--- src/rtl/pc_fetch_unit_pkg.sv ---
// Shared types and constants for the instruction fetch front end.
package mips_fetch_pkg;

  localparam int ADDR_W = 32;
  localparam int INST_W = 32;
  localparam logic [ADDR_W-1:0] PC_STEP = 32'd4;

  typedef enum logic [1:0] {
    IDLE  = 2'd0,
    REQ   = 2'd1,
    DRAIN = 2'd2
  } fetch_state_e;

  typedef struct packed {
    logic [ADDR_W-1:0] pc;
    logic [INST_W-1:0] inst;
  } fetch_entry_t;

  function automatic logic [ADDR_W-1:0] align_word(input logic [ADDR_W-1:0] a);
    return {a[ADDR_W-1:2], 2'b00};
  endfunction

endpackage

--- src/rtl/pc_fetch_unit_if.sv ---
// Instruction-memory request/ack port and decode valid/ready port of the fetch unit.
interface pc_fetch_unit_if;
  import mips_fetch_pkg::*;

  logic              imem_req;
  logic [ADDR_W-1:0] imem_addr;
  logic              imem_ack;
  logic [INST_W-1:0] imem_rdata;
  logic              inst_valid;
  logic [INST_W-1:0] inst;
  logic [ADDR_W-1:0] pc_addr;
  logic              inst_ready;

  modport master (
    output imem_req, imem_addr, inst_valid, inst, pc_addr,
    input  imem_ack, imem_rdata, inst_ready
  );

  modport slave (
    input  imem_req, imem_addr, inst_valid, inst, pc_addr,
    output imem_ack, imem_rdata, inst_ready
  );

endinterface

--- src/rtl/pc_fetch_unit_queue.sv ---
// fetch_queue: shifting FIFO of {pc, inst}; the head always sits in slot 0 so the
// decode outputs come straight from flops.
module fetch_queue
  import mips_fetch_pkg::*;
#(
  parameter int                DEPTH    = 2,
  parameter logic [ADDR_W-1:0] RESET_PC = '0,
  localparam int               CW       = $clog2(DEPTH) + 1
) (
  input  logic         clk,
  input  logic         rst_n,
  input  logic         push,
  input  fetch_entry_t push_entry,
  input  logic         pop,
  input  logic         flush,
  output fetch_entry_t head,
  output logic [CW-1:0] count,
  output logic         full,
  output logic         empty
);

  fetch_entry_t  ent_q [DEPTH];
  fetch_entry_t  ent_d [DEPTH];
  logic [CW-1:0] count_q, count_d, cnt_pop;
  logic          empty_q, empty_d;
  logic          pop_ok, push_ok;

  always_comb begin
    ent_d   = ent_q;
    pop_ok  = pop && !empty_q;
    cnt_pop = count_q - CW'(pop_ok);
    push_ok = push && (cnt_pop != CW'(DEPTH));
    if (pop_ok) begin
      for (int i = 0; i < DEPTH - 1; i++) ent_d[i] = ent_q[i+1];
    end
    if (push_ok) begin
      for (int i = 0; i < DEPTH; i++) begin
        if (CW'(i) == cnt_pop) ent_d[i] = push_entry;
      end
    end
    count_d = flush ? '0 : cnt_pop + CW'(push_ok);
    empty_d = (count_d == '0);
  end

  always_ff @(posedge clk or negedge rst_n) begin
    if (!rst_n) begin
      for (int i = 0; i < DEPTH; i++) ent_q[i] <= '{pc: RESET_PC, inst: '0};
      count_q <= '0;
      empty_q <= 1'b1;
    end else begin
      ent_q   <= ent_d;
      count_q <= count_d;
      empty_q <= empty_d;
    end
  end

  assign head  = ent_q[0];
  assign count = count_q;
  assign full  = (count_q == CW'(DEPTH));
  assign empty = empty_q;

endmodule

--- src/rtl/pc_fetch_unit.sv ---
// PC / fetch front end: request FSM, fetch queue and redirect handling.
// Define FETCH_MISALIGN_CHECK_EN to reject redirects whose target is not word aligned.
module pc_fetch_unit
  import mips_fetch_pkg::*;
#(
  parameter logic [ADDR_W-1:0] RESET_PC    = 32'h0000_0000,
  parameter int                QUEUE_DEPTH = 2
) (
  input  logic              clk,
  input  logic              rst_n,
  input  logic              branch_command,
  input  logic [ADDR_W-1:0] jump_addr,
  output logic              misalign_err,
  pc_fetch_unit_if.master   bus
);

  localparam int CW = $clog2(QUEUE_DEPTH) + 1;

  fetch_state_e      state_q, state_d;
  logic [ADDR_W-1:0] fetch_pc_q, fetch_pc_d;
  logic [ADDR_W-1:0] imem_addr_q, imem_addr_d;
  logic              imem_req_q, imem_req_d;
  logic              misalign_q, misalign_d;
  logic [ADDR_W-1:0] target;
  logic              redirect, ack_acc, pop, push;
  logic [CW-1:0]     q_count, cnt_after;
  logic              q_full, q_empty;
  fetch_entry_t      q_head, push_entry;

  always_comb begin
    target = align_word(jump_addr);
`ifdef FETCH_MISALIGN_CHECK_EN
    redirect   = branch_command && (jump_addr[1:0] == 2'b00);
    misalign_d = branch_command && (jump_addr[1:0] != 2'b00);
`else
    redirect   = branch_command;
    misalign_d = 1'b0;
`endif
    // An ack only counts while a request is actually on the bus.
    ack_acc    = imem_req_q && bus.imem_ack;
    pop        = !q_empty && bus.inst_ready;
    push       = (state_q == REQ) && ack_acc && !redirect;
    push_entry = '{pc: imem_addr_q, inst: bus.imem_rdata};
    cnt_after  = q_count + CW'(push) - CW'(pop);

    state_d     = state_q;
    fetch_pc_d  = fetch_pc_q;
    imem_req_d  = imem_req_q;
    imem_addr_d = imem_addr_q;

    case (state_q)
      IDLE: begin
        if (redirect) begin
          fetch_pc_d  = target;
          state_d     = REQ;
          imem_req_d  = 1'b1;
          imem_addr_d = target;
        end else if (!q_full) begin
          state_d     = REQ;
          imem_req_d  = 1'b1;
          imem_addr_d = fetch_pc_q;
        end
      end
      REQ: begin
        if (redirect) begin
          fetch_pc_d = target;
          if (ack_acc) imem_addr_d = target;
          else         state_d     = DRAIN;
        end else if (ack_acc) begin
          fetch_pc_d = fetch_pc_q + PC_STEP;
          // Keep one slot in reserve for the request about to be issued.
          if (cnt_after < CW'(QUEUE_DEPTH)) begin
            imem_addr_d = fetch_pc_q + PC_STEP;
          end else begin
            state_d    = IDLE;
            imem_req_d = 1'b0;
          end
        end
      end
      DRAIN: begin
        if (redirect) fetch_pc_d = target;
        if (ack_acc) begin
          state_d     = REQ;
          imem_addr_d = redirect ? target : fetch_pc_q;
        end
      end
      default: begin
        state_d    = IDLE;
        imem_req_d = 1'b0;
      end
    endcase
  end

  always_ff @(posedge clk or negedge rst_n) begin
    if (!rst_n) begin
      state_q     <= IDLE;
      fetch_pc_q  <= RESET_PC;
      imem_req_q  <= 1'b0;
      imem_addr_q <= RESET_PC;
      misalign_q  <= 1'b0;
    end else begin
      state_q     <= state_d;
      fetch_pc_q  <= fetch_pc_d;
      imem_req_q  <= imem_req_d;
      imem_addr_q <= imem_addr_d;
      misalign_q  <= misalign_d;
    end
  end

  fetch_queue #(
    .DEPTH    (QUEUE_DEPTH),
    .RESET_PC (RESET_PC)
  ) u_queue (
    .clk        (clk),
    .rst_n      (rst_n),
    .push       (push),
    .push_entry (push_entry),
    .pop        (pop),
    .flush      (redirect),
    .head       (q_head),
    .count      (q_count),
    .full       (q_full),
    .empty      (q_empty)
  );

  assign bus.imem_req   = imem_req_q;
  assign bus.imem_addr  = imem_addr_q;
  assign bus.inst_valid = !q_empty;
  assign bus.inst       = q_head.inst;
  assign bus.pc_addr    = q_head.pc;
  assign misalign_err   = misalign_q;

endmodule

--- src/flat_wrapper.sv ---
// flat-port wrapper written by rule: the top's interface ports become plain ports
module pc_fetch_unit_flat import mips_fetch_pkg::*;
#(
  parameter logic [ADDR_W-1:0] RESET_PC    = 32'h0000_0000,
  parameter int                QUEUE_DEPTH = 2
)
  (clk, rst_n, branch_command, jump_addr, misalign_err, bus_imem_req, bus_imem_addr, bus_inst_valid, bus_inst, bus_pc_addr, bus_imem_ack, bus_imem_rdata, bus_inst_ready);
  pc_fetch_unit_if bus_i ();
  input  logic clk;
  input  logic rst_n;
  input  logic branch_command;
  input  logic [ADDR_W-1:0] jump_addr;
  output logic misalign_err;
  output wire logic [$bits(bus_i.imem_req)-1:0] bus_imem_req;
  output wire logic [$bits(bus_i.imem_addr)-1:0] bus_imem_addr;
  output wire logic [$bits(bus_i.inst_valid)-1:0] bus_inst_valid;
  output wire logic [$bits(bus_i.inst)-1:0] bus_inst;
  output wire logic [$bits(bus_i.pc_addr)-1:0] bus_pc_addr;
  input wire logic [$bits(bus_i.imem_ack)-1:0] bus_imem_ack;
  input wire logic [$bits(bus_i.imem_rdata)-1:0] bus_imem_rdata;
  input wire logic [$bits(bus_i.inst_ready)-1:0] bus_inst_ready;
  assign bus_imem_req = bus_i.imem_req;
  assign bus_imem_addr = bus_i.imem_addr;
  assign bus_inst_valid = bus_i.inst_valid;
  assign bus_inst = bus_i.inst;
  assign bus_pc_addr = bus_i.pc_addr;
  assign bus_i.imem_ack = bus_imem_ack;
  assign bus_i.imem_rdata = bus_imem_rdata;
  assign bus_i.inst_ready = bus_inst_ready;
  pc_fetch_unit #(.RESET_PC(RESET_PC), .QUEUE_DEPTH(QUEUE_DEPTH)) u_core (.clk(clk), .rst_n(rst_n), .branch_command(branch_command), .jump_addr(jump_addr), .misalign_err(misalign_err), .bus(bus_i));
endmodule
--- config.mk ---
export PLATFORM = ihp-sg13g2
export DESIGN_NAME = pc_fetch_unit_flat
export DESIGN_NICKNAME = d
export VERILOG_FILES = /design/src/rtl/pc_fetch_unit_pkg.sv /design/src/rtl/pc_fetch_unit_if.sv /design/src/rtl/pc_fetch_unit_queue.sv /design/src/rtl/pc_fetch_unit.sv /design/src/flat_wrapper.sv
export SDC_FILE = /design/constraint.sdc
export NUM_CORES = 1
export LEC_CHECK = 0
export BUFFER_PORTS_ARGS = -buffer_cell sg13g2_buf_2
export CORE_ASPECT_RATIO = 0.8
export CORE_UTILIZATION = 44
export CTS_CLUSTER_SIZE = 6
export DETAILED_ROUTE_END_ITERATION = 6
export PLACE_DENSITY_LB_ADDON = 0.12
export RECOVER_POWER = 50
export SETUP_SLACK_MARGIN = 0.3
export SLEW_MARGIN = 20
export SYNTH_ARGS = -nofsm -noshare
export SYNTH_HDL_FRONTEND = slang
export SYNTH_SLANG_ARGS = --single-unit
--- constraint.sdc ---
create_clock -name clk -period 1.8 [get_ports clk]
set_input_delay 0.36 -clock clk [delete_from_list [all_inputs] [get_ports clk]]
set_output_delay 0.36 -clock clk [all_outputs]
set_load 0.01 [all_outputs]
Yosys cells after proc, flatten, opt, wreduce, memory -nomap -nowiden. Index checks and enable logic that the tools add are counted. W data, S select, Z words.

Eq/ne operators: 14. Reduce and logical (&&, ||, !) cells: 19. Add/sub/neg operators: 5. Divide/modulo/power cells: 0. Shift-type cells: 0. Bitwise gates (word level): 1. Order comparisons: 1. $mul: 0. Mux-type cells: 31.

Operators by type and width (number): $mux W32 (10); $mux W64 (3); $mux W128 (1); $pmux W32 S3 (1); $pmux W32 S2 (1); $add A32 B3 Y32 const B (1); $mux W2 (8); $reduce_and A5 Y1 (3); $ne A3 B3 Y1 const B (4); $logic_and A1 B1 Y1 (6); $logic_not A2 Y1 (3); $ne A2 B2 Y1 const B (3); $pmux W2 S3 (1); $mux W1 (5); $add A2 B1 Y2 (2); $eq A2 B2 Y1 const B (2); $ne A2 B1 Y1 const B (2); $reduce_and A2 Y1 (2); $sub A2 B1 Y2 (2); $ne A3 B2 Y1 const B (1); $pmux W1 S3 (1); $reduce_bool A3 Y1 (1); $eq A1 B2 Y1 const A (1); $eq A2 B1 Y1 const B (1); other kinds (5) (6).

Latch bits: 0. Flip-flop bits (word level): 198. Input bits: 69. Word-level logic and storage cells: 81. Output and inout port bits: 99. Memories: 0. RAM bits: 0. ROM bits: 0.

Logic depth before layout (Yosys ltp). Gate-level depths: netlist of run 1.

Depth after elaboration: 10. Depth in mapped cells: 9. Depth with buffers taken out: 6.

Modules after synthesis. Synthesis of run 1 repeated with hierarchy kept, for this count alone.

Cells, all modules: 901. Area, all modules: 18495.2 um2.

By module, submodules not included: fetch_queue (sequential area each 6417.5 um2, area an instance 11193.0 um2, cells an instance 434, times used 1); pc_fetch_unit (sequential area each 3282.2 um2, area an instance 7302.1 um2, cells an instance 467, times used 1).

Worst setup path before layout of run 1. Ideal clock, no wire load.

Kind: input port to flip-flop. Start point: input bus_inst_ready. End point: register u_core.imem_addr_q[11] (netlist: u_core.bus.imem_addr[11]). Arrival time: 1314 ps. Setup slack: 362 ps. Buffers on the path: 4. Required time: 1677 ps. Cell stages on the path: 9. Library setup time: 123 ps. Cell sequence: nand2_1 > buf_1 > mux2_1 > xnor2_1 > o21ai_1 > buf_1 > buf_2 > buf_2 > o21ai_1.

Word-level cells in the longest chain between the ends: 5.

RTL lines: start: declaration (RTL line flat_wrapper.sv:21) `input wire logic [$bits(bus_i.inst_ready)-1:0] bus_inst_ready;`; $logic_and A1 B1 Y1 (RTL line pc_fetch_unit.sv:41) `pop = !q_empty && bus.inst_ready;`; $sub A2 B1 Y2 (RTL line pc_fetch_unit.sv:44) `cnt_after = q_count + CW'(push) - CW'(pop);`; $lt A2 B2 Y1 (RTL line pc_fetch_unit.sv:72) `if (cnt_after < CW'(QUEUE_DEPTH)) begin`; $ne A3 B3 Y1 (no source line); $reduce_and A5 Y1 (no source line); end signal: assignment (RTL line pc_fetch_unit.sv:105) `imem_addr_q <= imem_addr_d;`; end: declaration (RTL line pc_fetch_unit.sv:21) `logic [ADDR_W-1:0] imem_addr_q, imem_addr_d;`.

No other way between the ends. A chain may end at the register's enable or synchronous reset.

Final worst setup path of run 1.
Start point: register u_core.state_q[0]. End point: register u_core.imem_addr_q[21] (netlist: u_core.bus.imem_addr[21]).

Word-level cells in the longest chain between the ends: 8. Elaborated cells on any way between the ends: 15. Classes of those cells: add/sub: 2; order compare: 1; eq/ne: 6; mux: 1; reduce/logical: 5.

RTL lines: start: declaration (RTL line pc_fetch_unit.sv:19) `fetch_state_e state_q, state_d;`; start signal: assignment (RTL line pc_fetch_unit.sv:102) `state_q <= state_d;`; $eq A2 B1 Y1 (RTL line pc_fetch_unit.sv:42, pc_fetch_unit.sv:51); $logic_and A1 B1 Y1 (2 in series) (RTL line pc_fetch_unit.sv:42) `push = (state_q == REQ) && ack_acc && !redirect;`; $add A2 B1 Y2 (RTL line pc_fetch_unit.sv:44); $sub A2 B1 Y2 (RTL line pc_fetch_unit.sv:44); $lt A2 B2 Y1 (RTL line pc_fetch_unit.sv:72); $ne A3 B3 Y1 (no source line); $reduce_and A5 Y1 (no source line).

Several ways; a longest one is shown, not always the timed one.

==> results of run 1 <==
[cell usage in the layout, fill, tap and decap left out, types with 9 or more instances in the layout]
cell type,count
sg13g2_inv_1,19
sg13g2_buf_2,139
sg13g2_nor4_1,9
sg13g2_nor3_1,12
sg13g2_dfrbpq_2,11
sg13g2_xor2_1,15
sg13g2_mux2_1,218
sg13g2_dfrbpq_1,187
sg13g2_xnor2_1,15
sg13g2_a21oi_1,28
sg13g2_nand4_1,15
sg13g2_nand2b_1,11
sg13g2_nand3_1,15
sg13g2_buf_1,165
sg13g2_nand2_1,60
sg13g2_buf_16,16
sg13g2_buf_8,45
sg13g2_nor2_1,18
sg13g2_o21ai_1,72
sg13g2_a22oi_1,20
[flip-flops by register name, indices dropped and copies added (netlist names)]
name	flops
u_core.bus.imem_addr	32
u_core.fetch_pc_q	32
u_core.bus.imem_req	1
u_core.u_queue.count	2
u_core.u_queue.empty	1
u_core.u_queue.ent_q	64
u_core.u_queue.head	64
u_core.state_q	2
[power by group through the flow]
stage               registers [mW]  logic [mW]  clock network, mW
floorplan                     9.09        3.58                  0
global placement              9.50        4.50                  0
detailed placement            9.52        4.57                  0
CTS                           9.47        4.59               4.05
global route                  9.66        4.98               4.24
finish                        9.45        4.53               3.99
[worst paths after layout]
path                                       endpoint  slack, ns  cells past startpoint
hold / removal                u_core.fetch_pc_q[27]       0.19                      3
min in group asynchronous   u_core.u_queue.head[33]       0.36                      1
setup / recovery           u_core.bus.imem_addr[21]       0.33                      7
setup reg to reg           u_core.bus.imem_addr[21]       0.33                      7
hold reg to reg                u_core.fetch_pc_q[1]       0.27                      1
max in group asynchronous     u_core.fetch_pc_q[17]       0.60                      4
[layout make-up]
type | count | area (µm²)
clock buffers | 49 | 1500
clock inverters | 6 | 32.7
fillers | 2287 | 20000
inverters | 13 | 70.8
multi-input cells | 561 | 7380
flip-flops and latches | 198 | 9720
tie cells | 1 | 7.26
repair buffers | 319 | 2790
[per-layer routing]
metal	global-route usage (%)	vias up	wire (µm)	share of wire, %
Metal5	0	-	0	0
Metal4	0	0	203	0.57
Metal3	14.6	32	17300	48
Metal2	18.4	3200	18200	51
Metal1	-	3796	-	-
[stage by stage]
stage,util (%),worst slack (ns),area [µm²]
finish,51.9,0.332,21500
global route,51.9,0.222,21500
CTS,51.7,0.283,21400
detailed placement,47.9,0.0182,19900
global placement,47.9,0.0389,19900
floorplan,-,0.362,18500
[logic make-up (layout without fill, tap and decap cells)]
| family | Yosys count | after routing | synth area share (%) |
|---|---|---|---|
| other cells | 1 | 1 | 0.0393 |
| flops | 198 | 198 | 52.5 |
| xor+xnor | 30 | 30 | 2.36 |
| mux | 218 | 218 | 21.4 |
| compound gates | 131 | 131 | 6.92 |
| simple gates | 182 | 182 | 9.04 |
| buf+inv | 162 | 387 | 7.68 |
[worst max-delay path, cell delays in order, from the launching register on]
cell	delay, ns
sg13g2_dfrbpq_2	0.20
sg13g2_nor2b_1	0.18
sg13g2_buf_8	0.13
sg13g2_and4_2	0.23
sg13g2_nand4_1	0.17
sg13g2_xor2_1	0.13
sg13g2_o21ai_1	0.17
sg13g2_mux2_1	0.14
[what timing repair did]
item                                    in CTS  in global routing
setup buffers                                2                 13
endpoints found under the setup margin      25                142
pin swaps                                    2                 13
gates resized for setup                      4                 37
==> flow_metrics.tcl, run 1 <==
set metrics [dict create \
    final-max-slew-violation-count 0 \
    post_drt_wl_per_cell_um 31.2 \
    io_buffers 164 \
    postSynthRegisterBits 198 \
    netlist_top_cells_count "218 x sg13g2_mux2_1, 198 x sg13g2_dfrbpq_1, 111 x sg13g2_buf_1" \
    drt_first_iter_violations 231 \
    post_layout_nonfiller_instances 1147 \
    cts-buffers-inserted 49 \
    synth_cells 922 \
    die_w_um 264 \
    critical_path_class "register to register" \
    slew_headroom_pct 88.1 \
    p_sw_mw 4.30 \
    avgSynthCellArea_um2 20.0 \
    grt_pass1_vias 7678 \
    postSynth.topFlopCell "sg13g2_dfrbpq_1" \
    ioPinCount 168 \
    synthTopCellsByArea "sg13g2_dfrbpq_1 53%, sg13g2_mux2_1 21%, sg13g2_buf_1 4.4%" \
    n_tap_cell 0 \
    clk-insertion-delay-late_ns 0.37 \
    cts.path.max_buffers 3 \
    final.min_clock_period_ns 1.47 \
    vias_per_cell 6.13 \
    startpoint_type "register" \
    drt-total-wl_um 35800 \
    syn-cell-area_mm2 0.0185 \
    max_fanout_violation_count 1 \
    clkSlewWorstSetupHoldPaths_ns 0.03 \
    gr-total-overflow 0 \
    design.die.area_mm2 0.0576 \
    grt_setup_unrepaired "true" \
    part_of_the_total_power_dissipated_in_combinational_logic_pct 25.2 \
    max_freq_mhz 681 \
    ant_diodes 0 \
    vias 7028 \
    fin_crit_share_pct 81.6 \
    drc 0 \
    cts_num_sinks 198 \
    numPlacedInstances 1077 \
    synth_seq_area_share_pct 52.5 \
    finalHoldViolCount 0 \
    power_frac_seq_pct 52.6 \
    dp_hpwl_um 28000 \
    synth_to_final_area_change_pct 16.5 \
    grt_pass1_wl_um 54700 \
    drtPass1Iterations 4 \
    gp_routability_congestion 0.482 \
    post-synth-top-area-cell "sg13g2_dfrbpq_1" \
    finalClockSkew_ns 0.00541 \
    crit_arrival_ns 1.72 \
    outcome "finished, violations left" \
    worst_setup_path_startpoint "u_core.state_q[0]" \
    htree_levels 5 \
    power-per-cell-area_mw_per_mm2 836 \
    report.power.total_mw 18.0 \
    post_cts_hold_buffer_count 0 \
    start_util_pct 44.5 \
    detail-route-antenna-nets 0 \
    fraction_of_power_spent_switching_nets_pct 23.9 \
    ys_warn_count 1 \
    hold_path.class "primary input to register" \
    fp-row-count 48 \
    cell_internal_pwr_mw 13.7 \
    worstMarginPinSlew_ns 0.298 \
    die_boundary_height_um 218 \
    power.static_leakage_nw 1390 \
    antenna_found_initial 0 \
    fin_nets 1212 \
    area_share_of_the_leading_cell_type_in_the_synthesized_netlist_pct 52.5 \
    irDropWorstVdd_mv 5.95 \
    crit_required_ns 2.05 \
    setup_viol_count_final 0 \
    synth.most_common_cell "sg13g2_mux2_1" \
    cts_tree "done" \
    drv.max_cap_violation_count 0 \
    layout-drive-gt1-share_pct 20.2 \
    crit_fanout 8 \
    worst_hold_slack_ns 0.185 \
    synthDistinctLibCells 32 \
    track_usage_pct 8.17 \
    design.core.area_mm2 0.0415 \
    largest_net_degree_at_the_start_of_global_routing 17 \
    fin_tns_setup_ns 0 \
    timing.critical_path.to_type "register" \
    reg2reg_from "u_core.state_q[0]" \
    hold_start "jump_addr[27]" \
    root_buffer "sg13g2_buf_8" \
    violations "fanout limit" \
    synth_nets 991 \
    power_share_of_the_clock_group_pct 22.2 \
]
Power figures use the tool's default switching activity.
==> inputs of run 2 (changes only) <==
- clock period: 1.8 -> 1.4 ns (I/O delays scaled with it)
==> run 2 against run 1 <==
Against the previous run:
- the flow still finishes with violations (fanout limit)
- wire length grew 6.8%
- register-to-register slack worse by 0.31 ns
- setup slack worse by 0.31 ns
- via count grew 7.8%
- worst hold slack got worse by 0.086 ns
- highest routed layer unchanged
==> flow_metrics.tcl, run 2 (synthesized netlist as in run 1, its figures left out) <==
set metrics [dict create \
    outcome "finished, violations left" \
    violations "fanout limit" \
    ant_diodes 0 \
    reg2reg_from "u_core.fetch_pc_q[10]" \
    die_boundary_height_um 218 \
    layout-drive-gt1-share_pct 28.5 \
    track_usage_pct 8.59 \
    power-per-cell-area_mw_per_mm2 1030 \
    mostFrequentLayoutCells "218 x sg13g2_mux2_1, 192 x sg13g2_dfrbpq_1, 191 x sg13g2_buf_1, 166 x sg13g2_buf_2, 72 x sg13g2_o21ai_1" \
    antenna_found_initial 0 \
    setup_ws_ns 0.0184 \
    die_w_um 264 \
    critical_path_class "register to register" \
    start_util_pct 44.5 \
    startpoint_type "register" \
    gp_routability_congestion 0.483 \
    drt_first_iter_violations 308 \
    synth_to_final_area_change_pct 32.3 \
    detail-route-antenna-nets 0 \
    metal2_length_um 19300 \
    preCtsSetupSlack_ns 0.00326 \
    fp-row-count 48 \
    fin_crit_share_pct 98.7 \
    n_tap_cell 0 \
    root_buffer "sg13g2_buf_8" \
    layout.cells.most_common "sg13g2_mux2_1" \
    top_layer_used "Metal4" \
    dp_hpwl_um 28300 \
    grt_setup_unrepaired "true" \
    cts_tree "done" \
    drv.max_cap_violation_count 0 \
    post_drt_wl_per_cell_um 30.4 \
    htree_levels 5 \
    power.static_leakage_nw 1280 \
    finalHoldViolCount 0 \
    max_freq_mhz 724 \
    cts_num_sinks 198 \
    hold_start "bus_imem_rdata[5]" \
    clk-insertion-delay-late_ns 0.38 \
    cts-buffers-inserted 49 \
    drt-total-wl_um 38200 \
    cpPeakStageDelay_ns 0.22 \
    design.die.area_mm2 0.0576 \
    dr_wl_metal4_um 601 \
    total_cell_area_at_the_placement_stage_mm2 0.0207 \
    grt_pass1_wl_um 57900 \
    vias_per_cell 6.02 \
    drtPass1Iterations 4 \
    crit_arrival_ns 1.63 \
    irDropWorstVdd_mv 52.4 \
    worst_setup_path_startpoint "u_core.fetch_pc_q[10]" \
    detailroute.wirelength.metal3_um 18300 \
    design.core.area_mm2 0.0415 \
    crit_required_ns 1.65 \
    largest_net_degree_at_the_start_of_global_routing 17 \
    clkSlewWorstSetupHoldPaths_ns 0.03 \
    finalClockSkew_ns 0.0176 \
    cpMaxStageDelayCell "sg13g2_and4_2" \
    final.min_clock_period_ns 1.38 \
    fill_cells 2125 \
    final_area_mm2 0.0244 \
    post_layout_nonfiller_instances 1258 \
    hold_path.class "primary input to register" \
    worstMarginPinSlew_ns 0.260 \
    vias 7578 \
    io_buffers 164 \
    critical_path.cell_chain "and4_2 > nand4_1 > buf_2 > or2_1 > buf_8 > xnor2_1 > o21ai_1 > mux2_1" \
    timing.critical_path.to_type "register" \
    numPlacedInstances 1132 \
    grt_pass1_vias 8229 \
    ioPinCount 168 \
    crit_fanout 4 \
    report.power.total_mw 25.2 \
    slew_headroom_pct 89.6 \
    max_fanout_violation_count 1 \
    setup_viol_count_final 0 \
    gr-total-overflow 0 \
    final-max-slew-violation-count 0 \
    cts.path.max_buffers 3 \
    drc 0 \
    fin_nets 1323 \
]
## run 2: cell types whose count changed in the layout (fill, tap and decap cells not counted), moves of 8 or more
cell and delta:
sg13g2_a21oi_1 -12, sg13g2_a21oi_2 +12, sg13g2_buf_1 +26, sg13g2_buf_16 +38, sg13g2_buf_2 +27, sg13g2_buf_8 +21
sg13g2_nand2_1 -12, sg13g2_nand2_2 +12, sg13g2_nor3_1 -8, sg13g2_nor3_2 +8, sg13g2_nor4_1 -9, sg13g2_nor4_2 +9
## run 2: critical path, delay by kind of cell (launching register included)
kind / cells / cell delay [ns]
and+or+nand+nor: 3 / 0.53
buffers and inverters: 2 / 0.22
DFF: 1 / 0.18
AOI/OAI and AO/OA: 1 / 0.12
muxes: 1 / 0.12
xor gates and xnor gates: 1 / 0.10
## run 2: layer usage
metal | track usage (%) | up-vias
Metal4 | 0.0372 | 0
Metal5 | 0 | -
Metal2 | 19.3 | 3485
Metal1 | - | 4019
Metal3 | 15.3 | 74
## run 2: timing repair
action,in CTS,in global routing
pin swaps,54,41
resized for setup,124,68
setup endpoints to repair,194,197
setup buffers,53,18
hold buffers,0,0
hold endpoints to repair,0,0
## run 2: layout make-up
type | instances | area [µm²] | share of cell area (%)
Sequential cell | 198 | 9710 | 39.8
Timing Repair Buffer | 430 | 5420 | 22.2
Tie cell | 1 | 7.26 | 0.0297
Clock buffer | 49 | 1500 | 6.16
Inverter | 13 | 72.6 | 0.297
Clock inverter | 6 | 32.7 | 0.134
Multi-Input combinational cell | 561 | 7670 | 31.4
## run 2: stage by stage
stage / utilization [%] / hold WS, ns / TNS (ns)
3_3_place_gp: 50.0 / 0.267 / 0
3_5_place_dp: 50.0 / 0.268 / 0
5_1_grt: 58.9 / 0.0378 / -0.443
6_report: 58.9 / 0.0992 / 0
4_1_cts: 57.7 / 0.0518 / 0
2_1_floorplan: - / 0.257 / 0
## run 2: final timing paths
| kind | end | slack [ns] | cells past startpoint |
|---|---|---|---|
| worst max-delay path | u_core.bus.imem_addr[23] | 0.02 | 8 |
| worst min-delay path | u_core.u_queue.head[5] | 0.1 | 2 |
| worst max register to register | u_core.bus.imem_addr[23] | 0.02 | 8 |
| worst min register to register | u_core.fetch_pc_q[0] | 0.28 | 1 |
| max in group asynchronous | u_core.u_queue.ent_q[47] | 0.42 | 4 |
| min in group asynchronous | u_core.u_queue.head[31] | 0.36 | 2 |
## run 2: power by group
| part | switching (mW) | internal (mW) |
|---|---|---|
| Clock | 1.79 | 3.41 |
| Combinational | 3.28 | 4.79 |
| Sequential | 1.05 | 10.9 |
==> inputs of run 3 (changes only) <==
- CORE_UTILIZATION: 44 -> 40
- RECOVER_POWER: 50 -> not set
==> run 3 against run 2 <==
Against the previous run:
- power increased by 0.40%
- critical endpoint unchanged
- clock skew decreased by 0.00098 ns
- largest cell class unchanged
- global-route usage decreased by 0.55 points
- utilization decreased by 4.6 points
- highest routed layer unchanged
- the flow still finishes with violations (fanout limit)
==> flow_metrics.tcl, run 3 (synthesized netlist as in run 1, its figures left out) <==
set metrics [dict create \
    outcome "finished, violations left" \
    violations "fanout limit" \
    detailroute.wirelength.metal3_um 18900 \
    gp_routability_congestion 0.511 \
    antenna_found_initial 0 \
    reg2reg_from "u_core.fetch_pc_q[20]" \
    design.die.area_mm2 0.0625 \
    ioPinCount 168 \
    die_w_um 275 \
    preCtsSetupSlack_ns -0.0553 \
    power_frac_seq_pct 47.4 \
    irDropWorstVdd_mv 15.6 \
    gr-total-overflow 0 \
    hold_start "bus_imem_rdata[24]" \
    metal2_length_um 19700 \
    setup_ws_ns 0.0457 \
    finalHoldViolCount 0 \
    detail-route-antenna-nets 0 \
    worst_hold_path.endpoint "u_core.u_queue.head[24]" \
    crit_required_ns 1.65 \
    final_area_mm2 0.0246 \
    p_sw_mw 6.11 \
    report.power.total_mw 25.3 \
    power_share_of_the_clock_group_pct 20.5 \
    total_cell_area_at_the_placement_stage_mm2 0.0207 \
    track_usage_pct 8.05 \
    largest_net_degree_at_the_start_of_global_routing 17 \
    n_tap_cell 0 \
    cell_internal_pwr_mw 19.2 \
    reg2reg_to "u_core.bus.imem_addr[23]" \
    max_freq_mhz 738 \
    post_drt_wl_per_cell_um 31.0 \
    drtPass1Iterations 4 \
    grt_pass1_vias 8140 \
    dp_hpwl_um 29400 \
    cts.path.max_buffers 3 \
    root_buffer "sg13g2_buf_8" \
    drc 0 \
    critical_path_class "register to register" \
    grt_pass1_wl_um 58300 \
    vias 7554 \
    finalClockSkew_ns 0.0166 \
    part_of_the_total_power_dissipated_in_combinational_logic_pct 32.1 \
    hold_path.class "primary input to register" \
    fin_nets 1328 \
    slew_headroom_pct 90.5 \
    crit_arrival_ns 1.60 \
    design.core.area_mm2 0.0453 \
    timing.reg2reg.setup_slack_ns 0.05 \
    post_cts_hold_buffer_count 0 \
    setup_viol_count_final 0 \
    cts-buffers-inserted 49 \
    mostFrequentLayoutCells "218 x sg13g2_mux2_1, 207 x sg13g2_buf_2, 184 x sg13g2_dfrbpq_1, 149 x sg13g2_buf_1, 72 x sg13g2_o21ai_1" \
    clk-insertion-delay-late_ns 0.38 \
    cts_tree "done" \
    drv.max_cap_violation_count 0 \
    grt_setup_unrepaired "true" \
    die_boundary_height_um 227 \
    fin_crit_share_pct 96.7 \
    start_util_pct 40.8 \
    ant_diodes 0 \
    power-per-cell-area_mw_per_mm2 1030 \
    layout.cells.most_common "sg13g2_mux2_1" \
    layout-drive-gt1-share_pct 32.9 \
    crit_fanout 4 \
    max_fanout_violation_count 1 \
    vias_per_cell 5.98 \
    startpoint_type "register" \
    final.min_clock_period_ns 1.35 \
    rr_worst_depth 7 \
    drt-total-wl_um 39100 \
    synth_to_final_area_change_pct 33.0 \
    htree_levels 5 \
    fp-row-count 50 \
    fraction_of_power_spent_switching_nets_pct 24.1 \
    io_buffers 164 \
    holdPathStages 2 \
    final-max-slew-violation-count 0 \
    worstMarginPinSlew_ns 0.238 \
    timing.critical_path.to_type "register" \
    worst_hold_slack_ns 0.102 \
    drt_first_iter_violations 241 \
    cts_num_sinks 198 \
    dr_wl_metal4_um 555 \
    power.static_leakage_nw 1510 \
    clkSlewWorstSetupHoldPaths_ns 0.03 \
]
run 3: changes by cell type in the layout (fill, tap and decap cells not counted), moves of 4 or more:
cell             delta
sg13g2_buf_1       -42
sg13g2_buf_2       +41
sg13g2_dfrbpq_1     -8
sg13g2_dfrbpq_2     +8
sg13g2_buf_4        +4
sg13g2_buf_8        +4
run 3: how the worst max path moves through the flow:
stage,start,endpoint,slack (ns),depth (start not counted)
after floorplan,u_core.fetch_pc_q[11],u_core.bus.imem_addr[26],0.03,8
after global placement,bus_inst_ready,u_core.bus.imem_addr[24],-0.03,9
after detailed placement,bus_inst_ready,u_core.bus.imem_addr[5],-0.06,9
after CTS,u_core.fetch_pc_q[12],u_core.bus.imem_addr[23],0.05,8
after global routing,u_core.fetch_pc_q[12],u_core.fetch_pc_q[25],-0.03,10
final,u_core.fetch_pc_q[20],u_core.bus.imem_addr[23],0.05,7
run 3: metal layers:
metal	share of wire [%]	global-route usage, %	vias to the layer above
Metal5	0	0	-
Metal4	1.4	0.146	0
Metal3	48	14.4	69
Metal2	50	18.0	3480
Metal1	-	-	4005
run 3: layout make-up:
class	count	area, µm²
multi-input combinational	561	7670
tie	1	7.26
clock inverter	6	32.7
fill	2399	20700
timing repair buffer	435	5550
sequential	198	9730
inverter	13	72.6
clock buffer	49	1500
run 3: power by group through the flow:
stage	sequential, mW	clock [mW]	combinational [mW]
6_report	12.0	5.18	8.13
3_3_place_gp	12.1	0	6.35
2_1_floorplan	11.7	0	4.98
4_1_cts	12.0	5.26	7.08
5_1_grt	12.3	5.51	8.78
3_5_place_dp	12.1	0	6.41
run 3: repair_timing:
item	in CTS	in global routing
setup endpoints to repair	194	204
gates resized for setup	77	128
pin swaps	38	64
setup buffers	26	42
run 3: worst max-delay path, cell delays in order, from the launching register on:
cell,delay (ns)
sg13g2_dfrbpq_1,0.18
sg13g2_and4_1,0.20
sg13g2_nand4_1,0.20
sg13g2_or2_2,0.22
sg13g2_buf_2,0.10
sg13g2_xnor2_1,0.09
sg13g2_o21ai_1,0.12
sg13g2_mux2_1,0.13
run 3: metrics by stage:
step,std cells,TNS (ns),util (%)
after floorplan,922,0,-
after global placement,1140,-0.363,45.7
after detailed placement,1140,-0.402,45.7
after CTS,1221,0,50.6
after global routing,1263,-0.131,54.3
final,1263,0,54.3
